### src/rtl/hw_call_stack_pkg.sv
// hw_call_stack_pkg
// Shared constants and the per-cycle stack operation type for the hardware
// call stack. No ports.
package hw_call_stack_pkg;

  localparam int WORD_W      = 16;
  localparam int STACK_DEPTH = 16;

  // Operation actually carried out on the storage this cycle. Refused
  // pushes and pops (full/empty) map to OP_NONE; the error flags are
  // derived separately.
  typedef enum logic [1:0] {
    OP_NONE = 2'd0,
    OP_PUSH = 2'd1,
    OP_POP  = 2'd2,
    OP_REPL = 2'd3
  } stack_op_t;

endpackage : hw_call_stack_pkg

### src/rtl/hw_call_stack_if.sv
// hw_call_stack_if
// Decoder <-> call stack signal bundle.
//   master (decoder): drives push_en, pop_en, push_data, clr_err;
//                     observes top_data, stack_full, stack_empty, count,
//                     overflow, underflow.
//   slave  (stack)  : the reverse.
interface hw_call_stack_if
  import hw_call_stack_pkg::*;
#(
  parameter int WIDTH = WORD_W,
  parameter int DEPTH = STACK_DEPTH
);

  localparam int CW = $clog2(DEPTH + 1);

  logic             push_en;
  logic             pop_en;
  logic [WIDTH-1:0] push_data;
  logic             clr_err;
  logic [WIDTH-1:0] top_data;
  logic             stack_full;
  logic             stack_empty;
  logic [CW-1:0]    count;
  logic             overflow;
  logic             underflow;

  modport master (
    output push_en, pop_en, push_data, clr_err,
    input  top_data, stack_full, stack_empty, count, overflow, underflow
  );

  modport slave (
    input  push_en, pop_en, push_data, clr_err,
    output top_data, stack_full, stack_empty, count, overflow, underflow
  );

endinterface : hw_call_stack_if

### src/rtl/hw_call_stack_regfile.sv
// hw_call_stack_regfile
// Stack storage: DEPTH x WIDTH register file, one synchronous write port and
// one asynchronous read port. Contents are deliberately not reset.
//   clk      : write clock
//   i_we     : write enable
//   i_waddr  : write address
//   i_wdata  : write data
//   i_raddr  : read address
//   o_rdata  : read data (combinational)
module hw_call_stack_regfile #(
  parameter int WIDTH = 16,
  parameter int DEPTH = 16,
  parameter int AW    = $clog2(DEPTH)
) (
  input  logic             clk,
  input  logic             i_we,
  input  logic [AW-1:0]    i_waddr,
  input  logic [WIDTH-1:0] i_wdata,
  input  logic [AW-1:0]    i_raddr,
  output logic [WIDTH-1:0] o_rdata
);

  logic [WIDTH-1:0] r_mem [DEPTH];

  always_ff @(posedge clk) begin
    if (i_we) r_mem[i_waddr] <= i_wdata;
  end

  assign o_rdata = r_mem[i_raddr];

endmodule : hw_call_stack_regfile

### src/rtl/hw_call_stack.sv
// hw_call_stack
// LIFO call stack fed by the instruction decoder's push/pop strobes.
// top_data is a zero-latency read of the top entry so a pop completes in the
// same cycle it is strobed; full/empty/count decode only from the registered
// pointer, keeping them free of any path from push_en/pop_en.
//   clk, rst_n : clock, asynchronous active-low reset
//   bus        : hw_call_stack_if.slave (strobes, data, status, sticky errors)
module hw_call_stack
  import hw_call_stack_pkg::*;
#(
  parameter int WIDTH = WORD_W,
  parameter int DEPTH = STACK_DEPTH
) (
  input  logic           clk,
  input  logic           rst_n,
  hw_call_stack_if.slave bus
);

  localparam int CW = $clog2(DEPTH + 1);
  localparam int AW = $clog2(DEPTH);

  logic [CW-1:0]    r_sp;
  logic             r_ovf;
  logic             r_udf;

  stack_op_t        w_op;
  logic             w_full;
  logic             w_empty;
  logic             w_ovf_evt;
  logic             w_udf_evt;
  logic             w_we;
  logic [AW-1:0]    w_top_idx;
  logic [AW-1:0]    w_wr_addr;
  logic [WIDTH-1:0] w_rd_data;

  assign w_full  = (r_sp == CW'(DEPTH));
  assign w_empty = (r_sp == '0);

  always_comb begin
    w_op = OP_NONE;
    case ({bus.push_en, bus.pop_en})
      2'b10:   if (!w_full)  w_op = OP_PUSH;
      2'b01:   if (!w_empty) w_op = OP_POP;
      // Push+pop on an empty stack still pushes (the pop part is the error).
      2'b11:   w_op = w_empty ? OP_PUSH : OP_REPL;
      default: w_op = OP_NONE;
    endcase
  end

  // A simultaneous pop frees the slot, so a full stack never overflows on push+pop.
  assign w_ovf_evt = bus.push_en & ~bus.pop_en & w_full;
  assign w_udf_evt = bus.pop_en & w_empty;

  // On empty the top index wraps to DEPTH-1; harmless since top_data is masked.
  assign w_top_idx = AW'(r_sp - CW'(1));
  assign w_wr_addr = (w_op == OP_REPL) ? w_top_idx : AW'(r_sp);
  assign w_we      = (w_op == OP_PUSH) || (w_op == OP_REPL);

  hw_call_stack_regfile #(
    .WIDTH (WIDTH),
    .DEPTH (DEPTH),
    .AW    (AW)
  ) u_regfile (
    .clk     (clk),
    .i_we    (w_we),
    .i_waddr (w_wr_addr),
    .i_wdata (bus.push_data),
    .i_raddr (w_top_idx),
    .o_rdata (w_rd_data)
  );

  always_ff @(posedge clk or negedge rst_n) begin
    if (!rst_n) begin
      r_sp <= '0;
    end else begin
      case (w_op)
        OP_PUSH: r_sp <= r_sp + CW'(1);
        OP_POP:  r_sp <= r_sp - CW'(1);
        default: r_sp <= r_sp;
      endcase
    end
  end

  // Sticky flags: a new event in the same cycle beats clr_err.
  always_ff @(posedge clk or negedge rst_n) begin
    if (!rst_n) begin
      r_ovf <= 1'b0;
      r_udf <= 1'b0;
    end else begin
      if (w_ovf_evt)        r_ovf <= 1'b1;
      else if (bus.clr_err) r_ovf <= 1'b0;
      if (w_udf_evt)        r_udf <= 1'b1;
      else if (bus.clr_err) r_udf <= 1'b0;
    end
  end

  assign bus.top_data    = w_empty ? '0 : w_rd_data;
  assign bus.stack_full  = w_full;
  assign bus.stack_empty = w_empty;
  assign bus.count       = r_sp;
  assign bus.overflow    = r_ovf;
  assign bus.underflow   = r_udf;

endmodule : hw_call_stack
### src/flat_wrapper.sv
// flat-port wrapper written by rule: the top's interface ports become plain ports
module hw_call_stack_flat import hw_call_stack_pkg::*;
#(
  parameter int WIDTH = WORD_W,
  parameter int DEPTH = STACK_DEPTH
)
  (clk, rst_n, bus_push_en, bus_pop_en, bus_push_data, bus_clr_err, bus_top_data, bus_stack_full, bus_stack_empty, bus_count, bus_overflow, bus_underflow);
  hw_call_stack_if #(.WIDTH(WIDTH), .DEPTH(DEPTH)) bus_i ();
  input  logic clk;
  input  logic rst_n;
  input wire logic [$bits(bus_i.push_en)-1:0] bus_push_en;
  input wire logic [$bits(bus_i.pop_en)-1:0] bus_pop_en;
  input wire logic [$bits(bus_i.push_data)-1:0] bus_push_data;
  input wire logic [$bits(bus_i.clr_err)-1:0] bus_clr_err;
  output wire logic [$bits(bus_i.top_data)-1:0] bus_top_data;
  output wire logic [$bits(bus_i.stack_full)-1:0] bus_stack_full;
  output wire logic [$bits(bus_i.stack_empty)-1:0] bus_stack_empty;
  output wire logic [$bits(bus_i.count)-1:0] bus_count;
  output wire logic [$bits(bus_i.overflow)-1:0] bus_overflow;
  output wire logic [$bits(bus_i.underflow)-1:0] bus_underflow;
  assign bus_i.push_en = bus_push_en;
  assign bus_i.pop_en = bus_pop_en;
  assign bus_i.push_data = bus_push_data;
  assign bus_i.clr_err = bus_clr_err;
  assign bus_top_data = bus_i.top_data;
  assign bus_stack_full = bus_i.stack_full;
  assign bus_stack_empty = bus_i.stack_empty;
  assign bus_count = bus_i.count;
  assign bus_overflow = bus_i.overflow;
  assign bus_underflow = bus_i.underflow;
  hw_call_stack #(.WIDTH(WIDTH), .DEPTH(DEPTH)) u_core (.clk(clk), .rst_n(rst_n), .bus(bus_i));
endmodule
### config.mk
export PLATFORM = ihp-sg13g2
export DESIGN_NAME = hw_call_stack_flat
export DESIGN_NICKNAME = d
export VERILOG_FILES = /design/src/rtl/hw_call_stack_pkg.sv /design/src/rtl/hw_call_stack_if.sv /design/src/rtl/hw_call_stack_regfile.sv /design/src/rtl/hw_call_stack.sv /design/src/flat_wrapper.sv
export SDC_FILE = /design/constraint.sdc
export NUM_CORES = 1
export LEC_CHECK = 0
export BUFFER_PORTS_ARGS = -buffer_cell sg13g2_buf_1
export CORE_ASPECT_RATIO = 1.5
export CORE_MARGIN = 20
export CORE_UTILIZATION = 35
export CTS_BUF_LIST = sg13g2_buf_8
export DETAILED_ROUTE_END_ITERATION = 8
export PLACE_DENSITY = 0.53
export SLEW_MARGIN = 30
export SYNTH_ARGS = -nofsm -noshare
export SYNTH_HDL_FRONTEND = slang
export SYNTH_HIERARCHICAL = 1
export SYNTH_SLANG_ARGS = --single-unit
### constraint.sdc
create_clock -name clk -period 1.75 [get_ports clk]
set_clock_uncertainty 0.2 [all_clocks]
set_input_delay 0.0875 -clock clk [delete_from_list [all_inputs] [get_ports clk]]
set_output_delay 0.0875 -clock clk [all_outputs]
set_load 0.02 [all_outputs]
# Word-level counts from Yosys, hierarchy flattened
# Memories as Yosys holds them, arrays and structs flattened.
# Index checks and enable logic that the tools add are counted.
# op_classes
addsub	2
eq_ne	7
mux	12
bitwise	4
reduce_logical	5
# op_table
operator	n
16-bit 2-to-1 mux	1
5-bit case mux with 2 select lines	1
2-bit == test (second input constant)	4
1-bit 2-to-1 mux	6
2-bit case mux with 3 select lines	1
2-bit nonzero test	3
5-bit by 1-bit adder with 5-bit output (second input constant)	1
5-bit == test (second input constant)	1
5-bit zero test	1
5-bit by 1-bit subtractor with 5-bit output (second input constant)	1
2-bit by 1-bit == test with 1-bit output (second input constant)	2
2-bit 2-to-1 mux	2
4-bit 2-to-1 mux	1
1-bit AND	3
1-bit logical OR	1
1-bit inverter	1
# totals
register_bits	7
mem_bits_rw	256
out_inout_bits	25
wordCells	34
n_memories	1
# mem_list
name	words	word_bits	rd	rd_clocked_by_memory_dff	wr	line	rtl
u_core.u_regfile.r_mem	16	16	1	0	1	hw_call_stack_regfile.sv:23	logic [WIDTH-1:0] r_mem [DEPTH];

# Longest topological paths before layout
# depth
depth_word	7
mapped_depth	11

# Cells and area by module
# Netlist, hierarchy kept.
# by_module_without_submodules
module	n_inst	cells_per_inst	area_each_um2
hw_call_stack_regfile	1	740	21757.1
hw_call_stack	1	95	1270.0

# Worst setup path after synthesis
# Ideal clock, no wire load.
# synth_path
kind	register to register
startpoint	register u_core.r_sp[0] (netlist: u_core/bus.count[0])
endpoint	memory u_core.u_regfile.r_mem[4][10]
setup_ps	122
arrival_ps	1519
slack_ps	-92
path_stages_with_launch	12
period_less_slack_ps	1842
cell_sequence	dfrbpq_1 -> buf_8 -> or2_2 -> or2_2 -> o21ai_1 -> nand2b_1 -> buf_8 -> nand2b_2 -> nor3_1 -> buf_4 -> buf_8 -> mux2_1
# synth_between
word_cells_on_any_way	13
# synth_rtl
item	line	rtl
start: declaration	hw_call_stack.sv:22	logic [CW-1:0] r_sp;
start signal: assignment	hw_call_stack.sv:77	OP_PUSH: r_sp <= r_sp + CW'(1);
start signal: assignment	hw_call_stack.sv:78	OP_POP: r_sp <= r_sp - CW'(1);
start signal: assignment	hw_call_stack.sv:79	default: r_sp <= r_sp;
5-bit == test / 5-bit zero test (equally long branches)	hw_call_stack.sv:36, hw_call_stack.sv:37	
1-bit 2-to-1 mux (tied with other cells)	hw_call_stack.sv:42	2'b10: if (!w_full) w_op = OP_PUSH;
2-bit case mux with 3 select lines	hw_call_stack.sv:41	case ({bus.push_en, bus.pop_en})
2-bit == test	hw_call_stack.sv:56	assign w_wr_addr = (w_op == OP_REPL) ? w_top_idx : AW'(r_sp);
4-bit 2-to-1 mux *	hw_call_stack.sv:56	
via u_core.w_wr_addr[3]	hw_call_stack.sv:33	logic [AW-1:0] w_wr_addr;
end: declaration	hw_call_stack_regfile.sv:23	
# The timed path passes the listed nets; every way through them passes the cells marked *.

# Final worst setup path
# layout_path
startpoint	register u_core.r_sp[1] (netlist: u_core/bus.count[1])
endpoint	output bus_top_data[10]
# layout_between
elab_chain_len	3
word_cells_on_any_way	4
# layout_lines
item	line	rtl
5-bit by 1-bit subtractor with 5-bit output	hw_call_stack.sv:55	assign w_top_idx = AW'(r_sp - CW'(1));
via u_core.w_top_idx[2]	hw_call_stack.sv:32	logic [AW-1:0] w_top_idx;
memory read 16 x 16 bit	n/a	
via u_core.w_rd_data[10]	hw_call_stack.sv:34	logic [WIDTH-1:0] w_rd_data;
16-bit 2-to-1 mux	hw_call_stack.sv:97	assign bus.top_data = w_empty ? '0 : w_rd_data;
end: declaration	flat_wrapper.sv:15	output wire logic [$bits(bus_i.top_data)-1:0] bus_top_data;
# The timed path passes the listed nets, and every way through them passes these cells.

==> impl_results.md <==
- Total track usage: 6.57%
- Fillers: 3699
- Yosys warns: 5
- RePlAce Congestion: 0.500
- Worst hold slack: 0.0982 ns
- Max-Cap Viols: 0
- Critical path class: reg2out
- Final HPWL DP: 31800 microns
- Leak: 2460 nW
- Critical path launch point type: register
- Die outline height: 354 microns
- Unrepaired setup endpoints after global routing: yes
- Worst Setup End Kind: output port
- FF/Latch Area: 12900 sq um
- Critical Path, Cell by Cell: or2_2 > xnor2_1 > buf_2 > buf_16 > buf_16 > mux4_1 > a22oi_1 > nand2_2 > nor2b_1 > buf_2
- Synth area leader: dfrbpq_1
- Top post-synthesis cells by area: dfrbpq_1 56%, mux2_1 19%, mux4_1 11%
- Drt via density: 5.65
- Clock sink count: 263
- Crit path time final: 2.03 ns
- Worst path required time: 1.46 ns
- Antenna diode count: 0
- Synth unique cells: 34
- Share of cells above drive strength 1: 18.5%
- CTS Root Buffer Type: buf_8
- Post-DP Area: 26000 sq um
- Post-Route Setup TNS: -33.96 ns
- Worst flop-to-flop path startpoint: u_core/bus.count[1]
- DR WL/cell: 32.7 microns
- Status: finished, violations left
- Overall routed net length: 43600 microns
- Multi-input logic area: 8730 sq um
- # DRC: 0
- DRT Pass-1 Iters: 4
- Antenna violations before repair: 0
- First-pass GRT wire length: 65200 microns
- Synth cell count leaders: 263 x dfrbpq_1, 243 x mux2_1, 64 x mux4_1, 45 x buf_1, 35 x a22oi_1
- Top-count cell post-synth: dfrbpq_1
- Num CTS Buffers: 42
- Max-fanout violation count: 0
- PortBufs: 45
- Worst skew pair latency: 0.30 ns
- Max Clock Freq: 0.493 GHz
- Layout area overhead: 25.3%
- Max Slew Vio Count: 0
- Peak supply drop: 12.7 mV
- Min-delay worst type: in2reg
- Tcrit/Tclk final: 116%
- Row count: 82
- Placed insts: 1214
- CTS tree: done
- Htree depth: 3
- I/O pins: 46
- Synth Instances: 835
- Clock Pin Slew Worst Setup and Hold Paths: 0.04 ns
- Pre-CTS WS: -0.124 ns
- Synth Flop Type: dfrbpq_1
- Syn avg cell area: 27.6 sq um
- Final hold vios: 0
- Antenna Nets Post-Route: 0
- Yosys top cell area share: 56.0%
- Worst Path Arrival: 1.74 ns
- Vias in the first global route: 8510
- Final instance area: 28900 sq um
- Failing checks: negative setup slack
- Post-route setup slack: -0.279 ns
- Actual slew at the worst max-slew pin: 0.235 ns
- Routed vias: 7530
- DIE AREA: 88300 sq um
- Max-Slew Margin vs Limit: 90.6%
- Post-Syn Area: 23000 sq um
- First DRT Iteration DRCs: 260
- Pwr Density: 944 nW/um^2
- Final cell count without fillers: 1333
- Number of synthesized register bits: 263
- Seq/Total Area, Yosys: 56.0%
- Die Wd: 249 microns
- Slowest cell on crit path: mux4_1
- Worst hold start: bus_push_en
- CP startpoint: u_core/bus.count[1]
- Longest Clk Path Bufs: 3
- Largest stage delay, worst path: 0.23 ns
- Tapcell Cnt: 0
- Core area: 64700 sq um
- Total gr overflow: 0
- Starting utilization of the core area: 35.6%
- CP Max Fanout: 8
- Pin count of the biggest net entering global routing: 9
- Fin nets: 1348
- Final setup violation count: 272
[power breakdown]
part	internal [mW]	switching, mW	total (mW)
Sequential	12.1	0.946	13.0
Clock	2.06	1.59	3.65
Combinational	6.58	4.00	10.6
[sequential cells by signal, summed over array words and instances (netlist names)]
signal	flops
u_core/bus.count	5
u_core/bus.underflow	1
u_core/u_regfile/r_mem	256
u_core/bus.overflow	1
[per-stage QoR]
step	utilization, %	total power [mW]
final	44.6	27.2
after CTS	44.0	26.9
after detailed placement	40.2	22.3
after global routing	44.6	28.5
after floorplan	-	19.3
after global placement	40.2	22.2
[metal layers]
| metal | wire length [microns] | GRT usage, % | up-vias |
|---|---|---|---|
| Metal1 | - | - | 4073 |
| Metal3 | 19700 | 10.8 | 36 |
| Metal4 | 212 | 0 | 0 |
| Metal5 | 0 | 0 | - |
| Metal2 | 23600 | 16.0 | 3421 |
[path summary, 6_finish.rpt]
kind	end	slack (ns)	cells after the start
min in group asynchronous	u_core/bus.count[0]	0.32	2
max in group asynchronous	u_core/bus.overflow	1.01	2
min	u_core/bus.count[0]	0.1	6
max	bus_top_data[10]	-0.28	10
max reg2reg	u_core/u_regfile/r_mem[14][12]	-0.20	13
min reg2reg	u_core/u_regfile/r_mem[9][5]	0.12	1
[cell usage in the layout (no fill, tap or decap), types with 5 or more instances in the layout]
| master | netlist | routed |
|---|---|---|
| dfrbpq_1 | 263 | 260 |
| tiehi | 1 | 256 |
| mux2_1 | 243 | 243 |
| buf_1 | 45 | 131 |
| buf_8 | 29 | 112 |
| mux4_1 | 64 | 64 |
| buf_2 | 2 | 43 |
| a22oi_1 | 35 | 35 |
| dlygate4sd3_1 | 0 | 21 |
| buf_16 | 7 | 19 |
| nor2b_1 | 20 | 15 |
| mux2_2 | 14 | 14 |
| nand2_2 | 0 | 12 |
| buf_4 | 12 | 11 |
| nand2_1 | 22 | 10 |
| nor2_2 | 1 | 10 |
| o21ai_1 | 8 | 8 |
| nor3_1 | 9 | 6 |
| nor3_2 | 3 | 6 |
| inv_1 | 6 | 5 |
| nor2b_2 | 0 | 5 |
[kinds of logic after synthesis]
logic type	count (synthesis)	share of synthesized area, %
flip-flops	263	56.0
multiplexers	321	31.0
other	1	0.0315
AND/OR/NAND/NOR	95	3.78
AO/OA/AOI/OAI	50	2.29
buffers and inverters	101	6.74
XOR/XNOR	4	0.252
[worst max-delay path, delay by kind of cell, from the launching register on]
family / cells / cell delay (ns)
AOI/OAI and AO/OA: 1 / 0.17
xor gates and xnor gates: 1 / 0.10
buffers and inverters: 4 / 0.40
DFF: 1 / 0.19
muxes: 1 / 0.23
and+or+nand+nor: 3 / 0.33
[final cells by class]
type / instances / area share [%]
clock buffer: 49 / 4.00
clock inverter: 1 / 0.0189
inverter: 6 / 0.126
multi-input combinational: 470 / 30.2
sequential: 263 / 44.7
tie: 256 / 6.44
timing repair buffer: 288 / 14.5
[what timing repair did]
item / CTS / global route
endpoints found under the setup margin: 268 / 272
setup buffers: 29 / 20
hold endpoints to repair: 154 / 0
pin swaps: 35 / 33
hold buffers: 21 / 0
resized for setup: 105 / 33
(Power assumes the default switching activity.)
